This design was run with modified .lib files in place of the original ASAP7 PDK's. Gate delays, capacitances and power were changed (see the excerpt below), so these are not the results of the original ASAP7. The PDK's .lef, .gds and wire RC files are unchanged.

File: config.mk
export PLATFORM = asap7
export DESIGN_NAME = demux_l1_sched
export DESIGN_NICKNAME = d
export VERILOG_FILES = /design/src/rtl/demux_l1_pkg.sv /design/src/rtl/demux_l1_idle_timer.sv /design/src/rtl/demux_l1_sched.sv
export SDC_FILE = /design/constraint.sdc
export NUM_CORES = 1
export LEC_CHECK = 0
export ABC_AREA = 1
export BC_NLDM_LIB_FILES = /design/modified/asap7sc7p5t_AO_RVT_FF_nldm_211120.lib /design/modified/asap7sc7p5t_INVBUF_RVT_FF_nldm_220122.lib /design/modified/asap7sc7p5t_OA_RVT_FF_nldm_211120.lib /design/modified/asap7sc7p5t_SIMPLE_RVT_FF_nldm_211120.lib /design/modified/asap7sc7p5t_SEQ_RVT_FF_nldm_220123.lib
export BUFFER_PORTS_ARGS = -buffer_cell BUFx2_ASAP7_75t_R
export CAP_MARGIN = 25
export CORE_MARGIN = 1
export CORE_UTILIZATION = 49
export CORNER = BC
export DETAILED_ROUTE_END_ITERATION = 16
export GPL_ROUTABILITY_DRIVEN = 0
export PLACE_DENSITY = 0.79
export SLEW_MARGIN = 25
export SYNTH_ARGS = -nofsm -noshare
export SYNTH_HDL_FRONTEND = slang
export SYNTH_HIERARCHICAL = 1
export SYNTH_MINIMUM_KEEP_SIZE = 0
export SYNTH_SLANG_ARGS = --single-unit
File: constraint.sdc
# times in ps, capacitances in fF
create_clock -name clk_2f -period 180 [get_ports clk_2f]
set_input_delay 9 -clock clk_2f [delete_from_list [all_inputs] [get_ports clk_2f]]
set_output_delay 9 -clock clk_2f [all_outputs]
set_load 0.5 [all_outputs]
File: src/rtl/demux_l1_pkg.sv
// Shared types and defaults for the layer-1 demux selector scheduler.
package demux_l1_pkg;

  typedef enum logic [1:0] {
    StIdle   = 2'd0,
    StActive = 2'd1,
    StHold   = 2'd2
  } state_e;

  localparam int unsigned IDLE_TO_DEFAULT = 4;

endpackage

File: src/rtl/demux_l1_idle_timer.sv
// Idle-gap counter: counts consecutive idle cycles and flags the last one before timeout.
module demux_l1_idle_timer
  import demux_l1_pkg::*;
#(
  parameter int unsigned IDLE_TO = IDLE_TO_DEFAULT
) (
  input  logic clk_i,
  input  logic reset_i,
  input  logic clr_i,
  input  logic inc_i,
  output logic timeout_o
);

  logic [3:0] idle_q, idle_d;

  assign timeout_o = (idle_q == 4'(IDLE_TO - 1));

  // Wrap back to zero on the timeout cycle so the next ACTIVE stint starts clean.
  always_comb begin
    idle_d = idle_q;
    if (clr_i) begin
      idle_d = '0;
    end else if (inc_i) begin
      idle_d = timeout_o ? 4'd0 : idle_q + 4'd1;
    end
  end

  always_ff @(posedge clk_i) begin
    if (reset_i) begin
      idle_q <= '0;
    end else begin
      idle_q <= idle_d;
    end
  end

endmodule

File: src/rtl/demux_l1_sched.sv
// Selector scheduler for the layer-1 1:2 demux pair; control only, data bypasses it.
// Define DEMUX_L1_SCHED_CNT_EN to implement the per-selector routed-word counters.
module demux_l1_sched
  import demux_l1_pkg::*;
#(
  parameter int unsigned IDLE_TO = IDLE_TO_DEFAULT,
  parameter int unsigned CNT_W   = 8
) (
  input  logic             clk_2f,
  input  logic             reset,
  input  logic             valid0,
  input  logic             valid1,
  input  logic             pause0,
  input  logic             pause1,
  input  logic             pause2,
  input  logic             pause3,
  output logic             selectorL1,
  output logic             validg0,
  output logic             validg1,
  output logic             stall,
  output logic [CNT_W-1:0] cnt_sel0,
  output logic [CNT_W-1:0] cnt_sel1
);

  state_e state_q, state_d;
  logic   sel_q, sel_d;
  logic   blocked, any_v, accept;
  logic   idle_clr, idle_inc, timeout;

  // Only the output pair the selector currently points at can block.
  assign blocked = sel_q ? (pause1 | pause3) : (pause0 | pause2);
  assign any_v   = valid0 | valid1;
  assign accept  = any_v & ~blocked;

  assign selectorL1 = sel_q;
  assign validg0    = valid0 & ~blocked & ~reset;
  assign validg1    = valid1 & ~blocked & ~reset;
  assign stall      = any_v & blocked & ~reset;

  always_comb begin
    state_d  = state_q;
    sel_d    = sel_q;
    idle_clr = 1'b1;
    idle_inc = 1'b0;
    unique case (state_q)
      StIdle: begin
        sel_d = 1'b0;
        if (accept) begin
          state_d = StActive;
          sel_d   = 1'b1;
        end else if (any_v) begin
          state_d = StHold;
        end
      end
      StActive: begin
        if (accept) begin
          sel_d = ~sel_q;
        end else if (any_v) begin
          state_d = StHold;
        end else begin
          idle_clr = 1'b0;
          idle_inc = 1'b1;
          if (timeout) begin
            state_d = StIdle;
            sel_d   = 1'b0;
          end
        end
      end
      StHold: begin
        if (!blocked) begin
          state_d = StActive;
          if (any_v) begin
            sel_d = ~sel_q;
          end
        end
      end
      default: begin
        state_d = StIdle;
        sel_d   = 1'b0;
      end
    endcase
  end

  always_ff @(posedge clk_2f) begin
    if (reset) begin
      state_q <= StIdle;
      sel_q   <= 1'b0;
    end else begin
      state_q <= state_d;
      sel_q   <= sel_d;
    end
  end

  demux_l1_idle_timer #(
    .IDLE_TO(IDLE_TO)
  ) u_idle_timer (
    .clk_i    (clk_2f),
    .reset_i  (reset),
    .clr_i    (idle_clr),
    .inc_i    (idle_inc),
    .timeout_o(timeout)
  );

`ifdef DEMUX_L1_SCHED_CNT_EN
  logic [CNT_W-1:0] cnt0_q, cnt1_q;

  // The counter credited is the one for the selector value before the toggle.
  always_ff @(posedge clk_2f) begin
    if (reset) begin
      cnt0_q <= '0;
      cnt1_q <= '0;
    end else if (accept) begin
      if (sel_q) begin
        cnt1_q <= cnt1_q + CNT_W'(1);
      end else begin
        cnt0_q <= cnt0_q + CNT_W'(1);
      end
    end
  end

  assign cnt_sel0 = cnt0_q;
  assign cnt_sel1 = cnt1_q;
`else
  assign cnt_sel0 = '0;
  assign cnt_sel1 = '0;
`endif

endmodule

File: asap7_excerpts/config.mk
# Some lines of asap7/config.mk
# A value set with ?= is a default, which the design's own settings replace.
export DONT_USE_CELLS          = *x1p*_ASAP7* *xp*_ASAP7*
export DONT_USE_CELLS          += SDF* ICG*
export IO_PLACER_H             ?= M4
export IO_PLACER_V             ?= M5
export PLACE_DENSITY ?= 0.60
export MIN_ROUTING_LAYER       ?= M2
export MIN_CLK_ROUTING_LAYER   ?= M4
export MAX_ROUTING_LAYER       ?= M7
File: asap7_excerpts/tech.lef
# Some lines of asap7/lef/asap7_tech_1x_201209.lef
LAYER M1
  TYPE ROUTING ;
  DIRECTION VERTICAL ;
  PITCH 0.036 ;
  WIDTH 0.018 ;
END M1
LAYER M2
  TYPE ROUTING ;
  DIRECTION HORIZONTAL ;
  WIDTH 0.018 ;
  PITCH 0.045 0.036 ;
END M2
LAYER M3
  TYPE ROUTING ;
  DIRECTION VERTICAL ;
  PITCH 0.036 ;
  WIDTH 0.018 ;
END M3
LAYER M4
  TYPE ROUTING ;
  DIRECTION HORIZONTAL ;
  PITCH 0.048 ;
  WIDTH 0.024 ;
END M4
LAYER M5
  TYPE ROUTING ;
  DIRECTION VERTICAL ;
  PITCH 0.048 ;
  WIDTH 0.024 ;
END M5
LAYER M6
  TYPE ROUTING ;
  DIRECTION HORIZONTAL ;
  PITCH 0.064 ;
  WIDTH 0.032 ;
END M6
LAYER M7
  TYPE ROUTING ;
  DIRECTION VERTICAL ;
  PITCH 0.064 ;
  WIDTH 0.032 ;
  TYPE ROUTING ;
  DIRECTION VERTICAL ;
END M7
# Some lines of asap7/lef/asap7sc7p5t_28_R_1x_220121a.lef
SITE asap7sc7p5t
  CLASS CORE ;
  SIZE 0.054 BY 0.270 ;
END asap7sc7p5t
File: asap7_excerpts/setRC.tcl
# Some lines of asap7/setRC.tcl
# kohm/um and fF/um, for estimates until the routed wires are extracted.
set_layer_rc -layer M2 -resistance 4.62311E-02 -capacitance 1.84542E-01
set_layer_rc -layer M3 -resistance 3.63251E-02 -capacitance 1.53955E-01
set_layer_rc -layer M4 -resistance 2.03083E-02 -capacitance 1.89434E-01
set_layer_rc -layer M5 -resistance 1.93005E-02 -capacitance 1.71593E-01
set_layer_rc -layer M6 -resistance 1.18619E-02 -capacitance 1.76146E-01
set_layer_rc -layer M7 -resistance 1.25311E-02 -capacitance 1.47030E-01
set_wire_rc -signal -resistance 3.23151E-02 -capacitance 1.73323E-01
set_wire_rc -clock -resistance 5.13971E-02 -capacitance 1.44549E-01
File: asap7_excerpts/modified/cells.lib
/* modified .lib: these are not the original PDK's values */
/* Excerpt of the modified library that the flow read. It holds, for a selection of cell families,
   the type with the most instances after synthesis of the first run. It also covers part of the
   worst setup path after synthesis of the first run. Some of that path's arcs have their delay
   table, with only the index points near the path's slews and loads. Where several tables fit an
   arc's edges, the slowest sets its delay; tables that set no delay on this path are left out.
   Further tables are examples, with their first few index points only. Units and nominal
   conditions, the same in each file, are given once. Other cells, attributes and tables are
   omitted. */
/* /design/modified/asap7sc7p5t_AO_RVT_FF_nldm_211120.lib (modified) */
library (asap7sc7p5t_AO_RVT_FF_nldm_211120) {
  delay_model : table_lookup;
  capacitive_load_unit (1,ff);
  leakage_power_unit : "1pW";
  time_unit : "1ps";
  voltage_unit : "1V";
  input_threshold_pct_fall : 50;
  input_threshold_pct_rise : 50;
  nom_voltage : 0.77;
  output_threshold_pct_fall : 50;
  output_threshold_pct_rise : 50;
  slew_lower_threshold_pct_fall : 10;
  slew_lower_threshold_pct_rise : 10;
  slew_upper_threshold_pct_fall : 90;
  slew_upper_threshold_pct_rise : 90;
  lu_table_template (delay_template_7x7_x1) {
    variable_1 : input_net_transition;
    variable_2 : total_output_net_capacitance;
  }
  power_lut_template (power_template_7x7_x1) {
    variable_1 : input_transition_time;
    variable_2 : total_output_net_capacitance;
  }
  cell (AO21x2_ASAP7_75t_R) {
    area : 0.10206;
    pin (Y) {
      direction : output;
      function : "(A1 * A2) + (B)";
      max_capacitance : 92.16;
      timing () {
        related_pin : "B";
        timing_sense : positive_unate;
        timing_type : combinational;
        when : "(!A1 * A2)";
        cell_fall (delay_template_7x7_x1) {
          index_1 ("10, 20, 40");
          index_2 ("1.44, 2.88");
          values ( \
            "16.0236, 18.092", \
            "17.8906, 19.9447", \
            "21.0293, 23.1632" \
          );
        }
      }
    }
    pin (A1) {
      direction : input;
      capacitance : 0.477119;
    }
    pin (A2) {
      direction : input;
      capacitance : 0.48938;
    }
    pin (B) {
      direction : input;
      capacitance : 0.489574;
    }
  }
  cell (AOI21x1_ASAP7_75t_R) {
    area : 0.11664;
    leakage_power () {
      value : 126.036;
    }
    pin (Y) {
      direction : output;
      function : "(!A1 * !B) + (!A2 * !B)";
      max_capacitance : 23.04;
      internal_power () {
        related_pin : "B";
        when : "(!A1 * !A2)";
        rise_power (power_template_7x7_x1) {
          index_1 ("5, 10");
          index_2 ("0.36, 0.72");
          values ( \
            "0.441728, 0.448232", \
            "0.434294, 0.437902" \
          );
        }
      }
    }
    pin (A1) {
      direction : input;
      capacitance : 0.954638;
    }
    pin (A2) {
      direction : input;
      capacitance : 0.839123;
    }
    pin (B) {
      direction : input;
      capacitance : 0.956047;
    }
  }
}
/* /design/modified/asap7sc7p5t_INVBUF_RVT_FF_nldm_220122.lib (modified) */
library (asap7sc7p5t_INVBUF_RVT_FF_nldm_211120) {
  lu_table_template (delay_template_7x7_x1) {
    variable_1 : input_net_transition;
    variable_2 : total_output_net_capacitance;
  }
  power_lut_template (power_template_7x7_x1) {
    variable_1 : input_transition_time;
    variable_2 : total_output_net_capacitance;
  }
  cell (BUFx2_ASAP7_75t_R) {
    area : 0.0729;
    leakage_power () {
      value : 135.687;
    }
    pin (Y) {
      direction : output;
      function : "A";
      max_capacitance : 92.16;
      timing () {
        related_pin : "A";
        timing_sense : positive_unate;
        timing_type : combinational;
        cell_rise (delay_template_7x7_x1) {
          index_1 ("5, 10");
          index_2 ("1.44, 2.88");
          values ( \
            "11.8064, 13.9341", \
            "13.225, 15.3473" \
          );
        }
      }
      internal_power () {
        related_pin : "A";
        rise_power (power_template_7x7_x1) {
          index_1 ("5, 10, 20");
          index_2 ("1.44, 2.88");
          values ( \
            "0.164474, 0.17198", \
            "0.159551, 0.166087", \
            "0.155371, 0.159937" \
          );
        }
      }
    }
    pin (A) {
      direction : input;
      capacitance : 0.484715;
    }
  }
  cell (INVx1_ASAP7_75t_R) {
    area : 0.04374;
    leakage_power () {
      value : 53.1644;
    }
    pin (Y) {
      direction : output;
      function : "!A";
      max_capacitance : 46.08;
      timing () {
        related_pin : "A";
        timing_sense : negative_unate;
        timing_type : combinational;
        cell_fall (delay_template_7x7_x1) {
          index_1 ("5, 10, 20, 40, 80");
          index_2 ("0.72, 1.44, 2.88");
          values ( \
            "3.94259, 5.35818, 8.17265", \
            "4.96476, 6.66684, 9.55055", \
            "6.25078, 8.53457, 12.0615", \
            "7.85486, 10.934, 15.7032", \
            "9.74912, 13.881, 20.1776" \
          );
        }
      }
    }
    pin (A) {
      direction : input;
      capacitance : 0.683716;
    }
  }
}
/* /design/modified/asap7sc7p5t_OA_RVT_FF_nldm_211120.lib (modified) */
library (asap7sc7p5t_OA_RVT_FF_nldm_211120) {
  lu_table_template (delay_template_7x7_x1) {
    variable_1 : input_net_transition;
    variable_2 : total_output_net_capacitance;
  }
  cell (OAI21x1_ASAP7_75t_R) {
    area : 0.11664;
    leakage_power () {
      value : 170.329;
    }
    pin (Y) {
      direction : output;
      function : "(!A1 * !A2) + (!B)";
      max_capacitance : 46.08;
      timing () {
        related_pin : "A1";
        timing_sense : negative_unate;
        timing_type : combinational;
        cell_rise (delay_template_7x7_x1) {
          index_1 ("5, 10");
          index_2 ("0.72, 1.44, 2.88");
          values ( \
            "6.70921, 8.39524, 11.6574", \
            "8.03398, 9.69355, 12.9657" \
          );
        }
      }
    }
    pin (A1) {
      direction : input;
      capacitance : 1.14007;
    }
    pin (A2) {
      direction : input;
      capacitance : 0.992606;
    }
    pin (B) {
      direction : input;
      capacitance : 1.26858;
    }
  }
}
/* /design/modified/asap7sc7p5t_SIMPLE_RVT_FF_nldm_211120.lib (modified) */
library (asap7sc7p5t_SIMPLE_RVT_FF_nldm_250407) {
  lu_table_template (delay_template_7x7) {
    variable_1 : input_net_transition;
    variable_2 : total_output_net_capacitance;
  }
  cell (AND2x2_ASAP7_75t_R) {
    area : 0.08748;
    cell_leakage_power : 110.581;
    leakage_power () {
      value : 110.581;
    }
    pin (Y) {
      direction : output;
      function : "(A * B)";
      max_capacitance : 92.16;
      timing () {
        related_pin : "A";
        timing_sense : positive_unate;
        timing_type : combinational;
        cell_rise (delay_template_7x7) {
          index_1 ("5, 10, 20");
          index_2 ("2.88, 5.76");
          values ( \
            "15.6247, 19.5651", \
            "16.513, 20.4482", \
            "18.1142, 22.061" \
          );
        }
      }
    }
    pin (A) {
      direction : input;
      capacitance : 0.452422;
    }
    pin (B) {
      direction : input;
      capacitance : 0.461609;
    }
  }
  cell (MAJx2_ASAP7_75t_R) {
    area : 0.13122;
    cell_leakage_power : 262.118;
    leakage_power () {
      value : 262.118;
    }
    pin (Y) {
      direction : output;
      function : "(A * B) + (A * C) + (B * C)";
      max_capacitance : 92.16;
      timing () {
        related_pin : "A";
        timing_sense : positive_unate;
        timing_type : combinational;
        cell_rise (delay_template_7x7) {
          index_1 ("5, 10, 20");
          index_2 ("1.44, 2.88, 5.76");
          values ( \
            "14.0665, 16.2427, 19.9657", \
            "15.289, 17.4619, 21.1758", \
            "17.7074, 19.8738, 23.5791" \
          );
        }
      }
    }
    pin (A) {
      direction : input;
      capacitance : 0.693093;
    }
    pin (B) {
      direction : input;
      capacitance : 1.31323;
    }
    pin (C) {
      direction : input;
      capacitance : 1.13091;
    }
  }
  cell (NAND2x1_ASAP7_75t_R) {
    area : 0.08748;
    cell_leakage_power : 119.027;
    leakage_power () {
      value : 119.027;
    }
    pin (Y) {
      direction : output;
      function : "(!A) + (!B)";
      max_capacitance : 46.08;
      timing () {
        related_pin : "A";
        timing_sense : negative_unate;
        timing_type : combinational;
        cell_rise (delay_template_7x7) {
          index_1 ("5, 10, 20");
          index_2 ("0.72, 1.44, 2.88");
          values ( \
            "9.61613, 12.0989, 16.9251", \
            "11.6485, 14.1462, 19.0052", \
            "15.2449, 18.2167, 23.2674" \
          );
        }
      }
    }
    pin (A) {
      direction : input;
      capacitance : 1.0574;
    }
    pin (B) {
      direction : input;
      capacitance : 1.05894;
    }
  }
  cell (NOR2x1_ASAP7_75t_R) {
    area : 0.08748;
    cell_leakage_power : 57.3411;
    leakage_power () {
      value : 57.3411;
    }
    pin (Y) {
      direction : output;
      function : "(!A * !B)";
      max_capacitance : 46.08;
      timing () {
        related_pin : "B";
        timing_sense : negative_unate;
        timing_type : combinational;
        cell_rise (delay_template_7x7) {
          index_1 ("5, 10, 20");
          index_2 ("0.72, 1.44, 2.88");
          values ( \
            "5.19654, 6.90378, 10.1965", \
            "6.39515, 8.20419, 11.5238", \
            "7.93331, 10.3552, 14.2405" \
          );
        }
      }
    }
    pin (A) {
      direction : input;
      capacitance : 1.12212;
    }
    pin (B) {
      direction : input;
      capacitance : 1.13732;
    }
  }
  cell (NOR2x2_ASAP7_75t_R) {
    area : 0.1458;
    pin (Y) {
      direction : output;
      function : "(!A * !B)";
      max_capacitance : 92.16;
      timing () {
        related_pin : "B";
        timing_sense : negative_unate;
        timing_type : combinational;
        cell_rise (delay_template_7x7) {
          index_1 ("5, 10");
          index_2 ("1.44, 2.88");
          values ( \
            "5.29844, 7.02047", \
            "6.5079, 8.33417" \
          );
        }
      }
    }
    pin (A) {
      direction : input;
      capacitance : 2.17156;
    }
    pin (B) {
      direction : input;
      capacitance : 2.29338;
    }
  }
  cell (TIELOx1_ASAP7_75t_R) {
    area : 0.04374;
    cell_leakage_power : 2.97949;
    leakage_power () {
      value : 2.97949;
    }
    pin (L) {
      direction : output;
      function : "0";
    }
  }
}
/* /design/modified/asap7sc7p5t_SEQ_RVT_FF_nldm_220123.lib (modified) */
library (asap7sc7p5t_SEQ_RVT_FF_nldm_220123) {
  lu_table_template (delay_template_7x7) {
    variable_1 : input_net_transition;
    variable_2 : total_output_net_capacitance;
  }
  power_lut_template (passive_power_template_7x1) {
    variable_1 : input_transition_time;
  }
  cell (DFFHQNx1_ASAP7_75t_R) {
    area : 0.2916;
    leakage_power () {
      value : 307.424;
    }
    pin (QN) {
      direction : output;
      function : "IQN";
      max_capacitance : 46.08;
      timing () {
        related_pin : "CLK";
        timing_sense : non_unate;
        timing_type : rising_edge;
        cell_rise (delay_template_7x7) {
          index_1 ("5, 10");
          index_2 ("1.44, 2.88, 5.76, 11.52");
          values ( \
            "50.4372, 57.8447, 70.2433, 91.9466", \
            "52.5222, 59.9382, 72.3646, 94.0858" \
          );
        }
      }
    }
    pin (CLK) {
      direction : input;
      capacitance : 0.433268;
      internal_power () {
        when : "(!D * !QN)";
        fall_power (passive_power_template_7x1) {
          index_1 ("5, 10, 20");
          values ( \
            "0.737237, 0.731286, 0.72599" \
          );
        }
      }
    }
    pin (D) {
      direction : input;
      capacitance : 0.51572;
    }
    ff (IQN,IQNN) {
      clocked_on : "CLK";
      next_state : "!D";
    }
  }
}
# results with the modified .lib
# Cells and area after synthesis of the first run, for the excerpt's cell types
[synth_cells_by_type]
columns = ["cell", "count", "area_um2"]
rows = [
  ["BUFx2", 16, 1.166],
  ["INVx1", 15, 0.656],
  ["AOI21x1", 8, 0.933],
  ["NOR2x1", 8, 0.700],
  ["DFFHQNx1", 7, 2.041],
  ["AND2x2", 4, 0.350],
  ["NOR2x2", 3, 0.437],
  ["OAI21x1", 3, 0.350],
  ["NAND2x1", 3, 0.262],
  ["MAJx2", 1, 0.131],
  ["AO21x2", 1, 0.102],
  ["TIELOx1", 1, 0.044],
  ["types not in the excerpt (12)", 20, 2.260],
  ["total", 90, 9.433],
]

# Slew, load and delay along the worst setup path after synthesis of the first run
# No wires, ideal clock.
[synth_launch]
kind = "reg-to-reg"
launch_clock_arrival_ps = 0.0
[synth_arcs]
columns = ["cell", "arc", "edges", "in_slew_ps", "load_cap_fF", "cell_delay_ps", "t_out_ps"]
rows = [
  ["DFFHQNx1", "CLK->QN", "rise->rise", 0.0, 5.01, 64.9, 64.9],
  ["INVx1", "A->Y", "rise->fall", 51.4, 2.09, 14.1, 79.0],
  ["NOR2x1", "B->Y", "fall->rise", 17.8, 2.18, 11.8, 90.8],
  ["AND2x2", "A->Y", "rise->rise", 19.3, 3.16, 18.4, 109.2],
  ["INVx1", "A->Y", "rise->fall", 12.4, 1.14, 6.3, 115.5],
  ["NOR2x1", "B->Y", "fall->rise", 7.4, 1.20, 7.0, 122.5],
  ["INVx1", "A->Y", "rise->fall", 9.5, 2.19, 8.0, 130.5],
  ["AO21x2", "B->Y", "fall->fall", 10.8, 2.29, 17.4, 147.9],
  ["NOR2x2", "B->Y", "fall->rise", 8.8, 0.52, 5.1, 153.0],
]
[synth_path_end]
arrival_time_ps = 153.0
required_ps = 159.7
setup_slack_ps = 6.7

# results with the modified .lib
==> summary.md, run 1 <==
| Metric | Value |
|---|---|
| Switching power | around 100 uW |
| Share of cells above drive strength 1 | 0.349 |
| # Post-CTS Setup Buffers | 0 |
| Outcome | complete, no violations |
| Post-cts gate resize count | 0 |
| Layout area overhead | 19.2% |
| Wire length per cell | between 1 and 1.5 um |
| Max Clk Rate | roughly 6.4 GHz |
| Slew margin rel. | 0.877 |
| Vias/cell | 4.77 |
| #FFs+latches synth | 7 |
| CP cell instances | INVx1 > AND2x4 > AND3x4 > INVx1 > OAI21x1 > AOI21x1 > NOR2x1 > AOI211x1 |
| Residual DRC | 0 |
| Endpoint type of the worst setup path | register |
| CTS Buf Count | 3 |
| Fin. Hold Viols | 0 |
| Vias in the first global route | 719 |
| Via count | 663 |
| CTS Buffer Depth | 2 |
| Total GRT Usage | 0.0481 |
| Largest net degree at the start of global routing | 7 |
| Placed inst area | ~11 um^2 |
| Clock H-tree levels | 1 |
| CP Class | reg -> reg |
| CTS tree | done |
| Routed Antenna Nets | 0 |
| Placement Rows | 15 |
| Seq/Total Area, Yosys | 0.216 |
| WL M2 | 48 um |
| Arr. time, crit path | 169 ps |
| Post-synthesis compound-gate area fraction | 0.227 |
| Die Wd | between 6 and 7 um |
| Hold Crit Class | in -> reg |
| DIE AREA | a little over 40 um^2 |
| Post-layout util | 0.643 |
| WL M3 | 70 um |
| Dominant cells by area after synthesis | DFFHQNx1, BUFx2, AOI21x1 |
| IO Port Bufs | 11 |
| DR pass1 iterations | 3 |
| Die Y | 6.39 um |
| Worst-path maximum fanout | 3 |
| Sequential Power Share | 0.318 |
| Xor-xnor portion of the synthesized cell area | 0 |
| Crit path launch type | register |
| Syn avg cell area | 0.105 um^2 |
| Routed wire length | around 150 um |
| Synthesized cell area | 9.43 um^2 |
| Commonest cells post-synth | BUFx2, INVx1, AOI21x1, NOR2x1, DFFHQNx1 |
| Final Cycle Share | 0.871 |
| Crit path largest cell delay | 58 ps |
| Cell with the most instances on the worst path | INVx1 |
| Total negative slack | 0 ps |
| CTS Hold Bufs | 2 |
| Combinational Power Share | 0.524 |
| Final HPWL DP | 137 um |
| Root Buffer Master | BUFx2 |
| Antenna diode count | 0 |
| RSZ-0062 raised after global routing | no |
| Final setup viols | 0 |
| VDD IR-drop max | 0.00493 V |
| Clock Skew | between 0.8 and 0.9 ps |
| Sink Count | 7 |
| Pwr dens | 22,500 nW/um^2 |
| Ys flop type | DFFHQNx1 |
| Static leakage | 9.71 nW |
| Largest family of logic cells by synthesized area | simple AND/OR/NAND/NOR gates |
| Max-cap viol count | 0 |
| Top cell type's share of synthesized area | 0.216 |
| Cell variety after synth | 24 |
| Core area | 17.5 um^2 |
| Starting Density | 0.539 |
| Switching share of total power | 0.396 |
| Gate Count Post-Synth | 90 |
| Final min period | 157 ps |
| Gr ovfl total | 0 |
| Buf/Inv on CP | 2 |
| Async set-reset flop share out of synthesis | 0 |
| P_int | 153 uW |
| Nets@finish | 118 |
| Worst EP required | 192 ps |
| YS warnings | 33 |
| Crit path max-delay family | flip-flops |
| Post-synthesis adder-cell area fraction | 0.0139 |
| Top-count cell post-synth | BUFx2 |
| Synthesized-area fraction occupied by and/or/nand/nor cells | 0.303 |
| Fin. max-slew vios | 0 |
| # IOs | 28 |
| Clock-pin slew on the worst setup and hold paths | around 9 ps |
| Clock power frac | 0.157 |
| Cell area after layout | between 10 and 15 um^2 |
| WHS | 9.19 ps |
| DRT iter0 DRCs | 5 |
| Worst-Margin Slew | 39.3 ps |
| Slowest cell on crit path | DFFHQNx1 |
| First-pass GRT wire length | 257 um |
| Worst skew pair latency | roughly 24 ps |
| M4 WL | 21 um |
| Leading area contributor after synthesis | DFFHQNx1 |
## logic make-up (layout without fill, tap and decap cells)
logic type,Yosys count,after routing
AND/OR/NAND/NOR,27,27
other,1,16
flip-flops,7,7
adder cells (fa/ha/maj),1,1
AO/OA/AOI/OAI,18,18
buffers and inverters,36,40
## sequential cells by signal, indices dropped and copies added (netlist names)
| name | cells |
|---|---|
| selectorL1 | 1 |
| u_idle_timer/idle_q | 4 |
| state_q | 2 |
## worst paths after layout
check | depth (start not counted) | end | from | slack, ps
setup / recovery | 8 | state_q[1]$_SDFFE_PP0P_ | u_idle_timer/idle_q[1]$_SDFFE_PP0P_ | 23
hold / removal | 4 | state_q[1]$_SDFFE_PP0P_ | reset | 9
setup reg to reg | 8 | state_q[1]$_SDFFE_PP0P_ | u_idle_timer/idle_q[1]$_SDFFE_PP0P_ | 23
hold reg to reg | 3 | state_q[1]$_SDFFE_PP0P_ | state_q[1]$_SDFFE_PP0P_ | 53
## area by class of cell
type | count | area [um^2]
fill | 101 | 6.25
multi-input combinational | 46 | 5.13
sequential | 7 | 2.04
timing repair buffer | 17 | 1.30
inverter | 19 | 0.904
tap | 30 | 0.875
tie | 16 | 0.700
clock buffer | 4 | 0.292
## cell usage in the layout, fill, tap and decap left out, types with 2 or more instances in the layout
cell type	n
BUFx2	17
TIELOx1	16
INVx1	15
NOR2x1	8
AOI21x1	8
DFFHQNx1	7
AND3x1	4
AND2x2	4
BUFx3	4
NOR2x2	3
INVx2	3
OAI21x1	3
AO21x1	3
NAND2x1	3
AOI211x1	2
## layer usage
metal,share of wire,global-route usage,up-vias
M7,0,0,-
M6,0,0,0
M5,0.078,0.0240,0
M4,0.14,0.0357,13
M3,0.46,0.0939,47
M2,0.31,0.0842,320
M1,-,-,283
## through the flow
step / total power, mW / setup slack (ps) / std cells
floorplan: 0.198 / 6.71 / 105
global placement: 0.212 / 21.9 / 133
detailed placement: 0.214 / 18.4 / 133
CTS: 0.254 / 23.1 / 139
global route: 0.263 / 17.3 / 139
finish: 0.253 / 23.1 / 139
## worst min-delay path, delay by kind of cell
kind                   cells  cell delay (ps)
AO/OA/AOI/OAI              1                5
buffers and inverters      3               33
## power groups by stage
stage	Clock, mW	Combinational, mW	Sequential, mW
floorplan	0	0.105	0.0924
global placement	0	0.129	0.0824
detailed placement	0	0.132	0.0824
CTS	0.0402	0.133	0.0808
global route	0.0417	0.140	0.0809
finish	0.0399	0.133	0.0807
Note: power is estimated with default switching activity, not from simulation.
==> run 2: changes to the inputs <==
Settings changed: BUFFER_PORTS_ARGS -buffer_cell BUFx2_ASAP7_75t_R to unset, CORE_UTILIZATION 49 to 58, CTS_CLUSTER_SIZE set to 24, DONT_BUFFER_PORTS set to 1, PLACE_DENSITY 0.79 to 0.75.
# results with the modified .lib
==> run 2 against run 1 <==
Via count shrank 5.7%. Core utilization grew 5.9 points. Sequential share of layout area grew 1.1 points. Clock power grew 2%. Sequential power is essentially flat. Hold slack lost 5.1 ps. Die area shrank 11%. Worst setup slack lost 12 ps. Combinational power is essentially flat. Power shrank 0.53%. Critical path depth grew 2. Non-clock buffer count shrank 8.
==> summary.md, run 2 (synthesis results as in run 1) <==
| Metric | Value |
|---|---|
| Combinational Power Share | 0.519 (-0.005) |
| CTS tree | done |
| VDD IR-drop max | 0.00499 V (+1.1%) |
| Antenna diode count | 0 (unchanged) |
| Vias in the first global route | 650 (-9.6%) |
| Commonest cells after routing, fill and taps aside | TIELOx1, INVx1, BUFx2, NOR2x1, AOI21x1 |
| Most common cell after layout, fill and taps aside | TIELOx1 |
| # fillers | 87 (-14%) |
| P_int | 153 uW (about the same) |
| DR pass1 iterations | 2 (-1) |
| Share of cells above drive strength 1 | 0.297 (-0.0516) |
| Final HPWL DP | 126 um (-8.1%) |
| Worst-Margin Slew | 40.1 ps (+0.779 ps) |
| Die Y | 6.03 um (-5.6%) |
| Nets@finish | 110 (-6.8%) |
| Cell area after layout | 10.6 um^2 (-5.7%) |
| Final min period | 169 ps (+11.7 ps) |
| DP Cell Count | 120 (-9.8%) |
| DRT iter0 DRCs | 1 (-4) |
| Worst EP required | 193 ps (about the same) |
| Post-cts gate resize count | 0 (unchanged) |
| Worst-path maximum fanout | 3 (unchanged) |
| Worst skew pair latency | 24 ps (about the same) |
| Largest net degree at the start of global routing | 7 (unchanged) |
| Clock H-tree levels | 1 (unchanged) |
| Slew margin rel. | 0.875 (-0.00244) |
| Largest Register | u_idle_timer/idle_q |
| Via count | 625 (-5.7%) |
| First-pass GRT wire length | 240 um (-6.6%) |
| Fin. Hold Viols | 0 (unchanged) |
| Crit path launch type | register |
| Wire length per cell | 1.09 um (-1.4%) |
| IO Port Bufs | 0 (-11) |
| Total GRT Usage | 0.0521 (+0.00394) |
| Starting Density | 0.624 (+0.0853) |
| # IOs | 28 (unchanged) |
| Layout area overhead | 12.4% |
| Max reg flops | 4 (unchanged) |
| RSZ-0062 raised after global routing | no |
| Worst r2r dst | state_q[1]$_SDFFE_PP0P_ |
| Clock Skew | 1.19 ps (+0.328 ps) |
| Hold_sp | pause1 |
| Placed inst area | 9.94 um^2 (-8.0%) |
| Die Wd | 6.03 um (-5.6%) |
| FF-to-FF path depth | 10 (+2) |
| Routed wire length | 140 um (-8.5%) |
| Switching share of total power | 0.392 (-0.00320) |
| Final setup viols | 0 (unchanged) |
| Dpl ws | 18.6 ps (+0.194 ps) |
| Placement Rows | 14 (-1) |
| Hold path endpoint | selectorL1$_SDFFE_PP0P_ |
| Final Cycle Share | 0.937 (+0.0652) |
| Static leakage | 9.09 nW (-6.3%) |
| Cell depth of the worst hold path | 4 (unchanged) |
| Max-cap viol count | 0 (unchanged) |
| Vias/cell | 4.84 (+1.6%) |
| Core area | 15.1 um^2 (-14%) |
| Register-to-register setup slack | 11 ps (-12 ps) |
| Total negative slack | 0 ps (unchanged) |
| Sequential Power Share | 0.320 (+0.002) |
| Final WS setup | 11.4 ps (-11.7 ps) |
| CTS Buffer Depth | 2 (unchanged) |
| Clock power frac | 0.161 (+0.004) |
| DIE AREA | 36.4 um^2 (-11%) |
| Outcome | complete, no violations |
| CTS Buf Count | 3 (unchanged) |
| CP Class | reg -> reg |
| Fin. max-slew vios | 0 (unchanged) |
| Root Buffer Master | BUFx2 |
| Max Clk Rate | 5.93 GHz (-7.0%) |
| Post-route insts no fill | 129 (-7.2%) |
| Sink Count | 7 (unchanged) |
| Switching power | 98.9 uW (-1.3%) |
| Reg2Reg Launch Point | u_idle_timer/idle_q[1]$_SDFFE_PP0P_ |
| Pwr dens | 23,800 nW/um^2 (+5.5%) |
| Endpoint type of the worst setup path | register |
| Gr ovfl total | 0 (unchanged) |
| Hold Crit Class | in -> reg |
| Arr. time, crit path | 181 ps (+12 ps) |
| Residual DRC | 0 (unchanged) |
| Routed Antenna Nets | 0 (unchanged) |
| Clock-pin slew on the worst setup and hold paths | 10 ps (about the same) |
==> run 2: cell count changes in the layout (fill, tap and decap cells not counted), sizes merged <==
cell	previous run	this run
BUF	21	13
==> run 2: timing repair <==
action / CTS / global route
setup buffers: 0 / 0
endpoints found under the hold margin: 7 / 0
hold buffers: 5 / 0
==> run 2: power by group through the flow <==
stage / registers [mW] / logic [mW] / clock network [mW]
after floorplan: 0.0924 / 0.105 / 0
after global placement: 0.0822 / 0.124 / 0
after global routing: 0.0811 / 0.139 / 0.0431
after detailed placement: 0.0824 / 0.126 / 0
final: 0.0807 / 0.131 / 0.0405
after CTS: 0.0808 / 0.131 / 0.0406
==> run 2: layout make-up <==
class                           count  area, um^2  area share
Multi-Input combinational cell     46        5.13       0.484
Sequential cell                     7        2.04       0.193
Inverter                           19       0.904      0.0853
Tap cell                           28       0.816      0.0770
Timing Repair Buffer                9       0.714      0.0674
Tie cell                           16       0.700      0.0660
Clock buffer                        4       0.292      0.0275
==> run 2: worst max path at each step <==
| stage | slack (ps) | to | start |
|---|---|---|---|
| detailed placement | 19 | state_q[1]$_SDFFE_PP0P_ | u_idle_timer/idle_q[1]$_SDFFE_PP0P_ |
| finish | 11 | state_q[1]$_SDFFE_PP0P_ | u_idle_timer/idle_q[1]$_SDFFE_PP0P_ |
| CTS | 12 | state_q[1]$_SDFFE_PP0P_ | u_idle_timer/idle_q[1]$_SDFFE_PP0P_ |
| global placement | 21 | state_q[1]$_SDFFE_PP0P_ | u_idle_timer/idle_q[1]$_SDFFE_PP0P_ |
| floorplan | 7 | u_idle_timer/idle_q[1]$_SDFFE_PP0P_ | state_q[1]$_SDFFE_PP0P_ |
| global route | 7 | state_q[1]$_SDFFE_PP0P_ | u_idle_timer/idle_q[1]$_SDFFE_PP0P_ |
==> run 2: critical path: stages (launching register included) <==
cell and delay (ps):
DFFHQNx1 57, INVx1 14, AND2x4 14, AND3x4 16
INVx1 5, OAI21x1 9, AOI21x1 9, INVx1 7
AOI21x1 6, AOI211x1 8, BUFx2 12
==> run 2: metal layers <==
metal	global-route usage	wire [um]	part of all wire
M2	0.104	48	0.34
M3	0.101	61	0.44
M4	0.0346	19	0.14
M5	0.0160	11	0.079
M6	0	0	0
M7	0	0	0
==> run 2: stage by stage <==
stage	utilization	total power [mW]	hold slack [ps]
2_1_floorplan	-	0.198	0.578
3_3_place_gp	0.658	0.207	1.00
3_5_place_dp	0.658	0.208	1.15
4_1_cts	0.702	0.252	4.24
5_1_grt	0.702	0.263	5.01
6_report	0.702	0.252	4.04
==> run 3: changes to the inputs <==
Settings changed: SKIP_LAST_GASP set to 1.
Clock period 180 ps to 200 ps, I/O delays scaled along.
# results with the modified .lib
==> run 3 against run 2 <==
Maximum frequency rose by 0.95%. First-iteration DRC count rose to 5.0 times the previous value. Largest cell class unchanged. Sequential cell count did not move. Sequential share of layout area rose by 0.16 points. Non-clock buffer count fell by 1. Critical path depth did not move.
==> summary.md, run 3 (synthesis results as in run 1) <==
| Metric | Value |
|---|---|
| # Post-CTS Setup Buffers | 0 (unchanged) |
| Vias in the first global route | 655 (+0.77%) |
| Hold_sp | pause1 |
| Die Wd | 6.03 um (unchanged) |
| Clock power frac | 0.170 (+0.009) |
| Worst EP required | 216 ps (+23 ps) |
| Most common cell after layout, fill and taps aside | TIELOx1 |
| Arr. time, crit path | 183 ps (about the same) |
| DRT iter0 DRCs | 5 (+4) |
| Total GRT Usage | 0.0577 (+0.00561) |
| Largest net degree at the start of global routing | 7 (unchanged) |
| Cell depth of the worst hold path | 4 (unchanged) |
| Fin. max-slew vios | 0 (unchanged) |
| Worst-Margin Slew | 63.1 ps (+23.1 ps) |
| DP Cell Count | 119 (-0.83%) |
| Routed Antenna Nets | 0 (unchanged) |
| Max reg flops | 4 (unchanged) |
| Max Clk Rate | 5.99 GHz (+0.95%) |
| CTS Buf Count | 3 (unchanged) |
| Root Buffer Master | BUFx2 |
| Clock H-tree levels | 1 (unchanged) |
| Worst r2r dst | state_q[1]$_SDFFE_PP0P_ |
| Placement Rows | 14 (unchanged) |
| Slew margin rel. | 0.803 (-0.0721) |
| Via count | 638 (+2.1%) |
| Starting Density | 0.624 (unchanged) |
| Static leakage | 8.89 nW (-2.2%) |
| # fillers | 92 (+5.7%) |
| Pwr dens | 21,800 nW/um^2 (-8.4%) |
| CTS Buffer Depth | 2 (unchanged) |
| Hold Crit Class | in -> reg |
| Post-layout util | 0.696 (-0.00579) |
| Die Y | 6.03 um (unchanged) |
| Layout area overhead | 11.4% |
| Register-to-register setup slack | 33 ps (+22 ps) |
| Wire length per cell | 1.16 um (+6.5%) |
| P_int | 137 uW (-10%) |
| CP Class | reg -> reg |
| FF-to-FF path depth | 10 (unchanged) |
| Switching share of total power | 0.401 (+0.00877) |
| Hold path endpoint | selectorL1$_SDFFE_PP0P_ |
| Max-cap viol count | 0 (unchanged) |
| Overall Power | 229 uW (-9.1%) |
| Combinational Power Share | 0.507 (-0.012) |
| Final HPWL DP | 123 um (-2.4%) |
| Fin. Hold Viols | 0 (unchanged) |
| VDD IR-drop max | 0.00419 V (-16%) |
| Final setup viols | 0 (unchanged) |
| Core area | 15.1 um^2 (unchanged) |
| Nets@finish | 109 (-0.91%) |
| Clock Skew | 0.888 ps (-0.301 ps) |
| Endpoint type of the worst setup path | register |
| Sink Count | 7 (unchanged) |
| Largest Register | u_idle_timer/idle_q |
| Worst-path maximum fanout | 3 (unchanged) |
| Antenna diode count | 0 (unchanged) |
| Total negative slack | 0 ps (unchanged) |
| Gr ovfl total | 0 (unchanged) |
| WHS | 3.87 ps (-0.172 ps) |
| Post-route insts no fill | 128 (-0.78%) |
| Routed wire length | 148 um (+5.7%) |
| Clock-pin slew on the worst setup and hold paths | 10 ps (about the same) |
| # IOs | 28 (unchanged) |
| Vias/cell | 4.98 (+2.9%) |
| IO Port Bufs | 0 (unchanged) |
| DIE AREA | 36.4 um^2 (unchanged) |
| Commonest cells after routing, fill and taps aside | TIELOx1, INVx1, BUFx2, NOR2x1, AOI21x1 |
| Share of cells above drive strength 1 | 0.290 (-0.00703) |
| RSZ-0062 raised after global routing | no |
| Reg2Reg Launch Point | u_idle_timer/idle_q[1]$_SDFFE_PP0P_ |
| Sequential Power Share | 0.324 (+0.004) |
| DR pass1 iterations | 2 (unchanged) |
| Outcome | complete, no violations |
| Residual DRC | 0 (unchanged) |
| First-pass GRT wire length | 254 um (+5.8%) |
| Switching power | 91.9 uW (-7.1%) |
| Worst skew pair latency | 25 ps (about the same) |
| Final Cycle Share | 0.835 (-0.102) |
| Crit path launch type | register |
| Final min period | 167 ps (-1.59 ps) |
| CTS tree | done |
==> run 3: area by class of cell <==
cell class / instances / area [um^2] / share of cell area
flip-flops and latches: 7 / 2.04 / 0.194
well taps: 28 / 0.816 / 0.0777
inverters: 19 / 0.904 / 0.0860
multi-input cells: 46 / 5.13 / 0.488
repair buffers: 8 / 0.627 / 0.0596
tie cells: 16 / 0.700 / 0.0666
clock buffers: 4 / 0.292 / 0.0277
==> run 3: power groups by stage <==
stage	logic (mW)	clock network (mW)	registers, mW
after floorplan	0.0948	0	0.0832
after global placement	0.110	0	0.0757
after detailed placement	0.111	0	0.0758
after CTS	0.116	0.0393	0.0742
after global routing	0.123	0.0412	0.0748
final	0.116	0.0389	0.0742
==> run 3: metal layers <==
metal | vias up | routed length, um | GRT usage
M6 | 0 | 0 | 0
M2 | 311 | 52 | 0.108
M7 | - | 0 | 0
M5 | 0 | 15 | 0.0380
M4 | 21 | 19 | 0.0382
M1 | 265 | - | -
M3 | 41 | 61 | 0.102
==> run 3: worst max-delay path, cell delays in order (launching register included) <==
cell and delay [ps]:
DFFHQNx1 57, INVx1 14, AND2x4 14, AND3x4 16, INVx1 5, OAI21x1 9
AOI21x1 8, INVx1 7, AOI21x1 6, AOI211x1 8, BUFx2 13
==> run 3: metrics by stage <==
step,cell area [um^2],worst slack [ps]
final,10.5,33.0
after global routing,10.5,25.7
after CTS,10.5,35.2
after detailed placement,9.86,39.4
after global placement,9.86,40.0
after floorplan,10.1,26.7
==> run 3: repair_timing <==
action / in CTS / in global routing
resized for setup: 0 / 0
hold endpoints to repair: 7 / 0
hold buffers: 5 / 0
==> run 3: worst max-delay path by stage <==
stage,start,endpoint,cells after the start
after floorplan,state_q[1]$_SDFFE_PP0P_,u_idle_timer/idle_q[1]$_SDFFE_PP0P_,8
after global placement,selectorL1$_SDFFE_PP0P_,state_q[1]$_SDFFE_PP0P_,6
after detailed placement,u_idle_timer/idle_q[1]$_SDFFE_PP0P_,state_q[1]$_SDFFE_PP0P_,9
after CTS,u_idle_timer/idle_q[1]$_SDFFE_PP0P_,state_q[1]$_SDFFE_PP0P_,10
after global routing,u_idle_timer/idle_q[1]$_SDFFE_PP0P_,state_q[1]$_SDFFE_PP0P_,10
final,u_idle_timer/idle_q[1]$_SDFFE_PP0P_,state_q[1]$_SDFFE_PP0P_,10
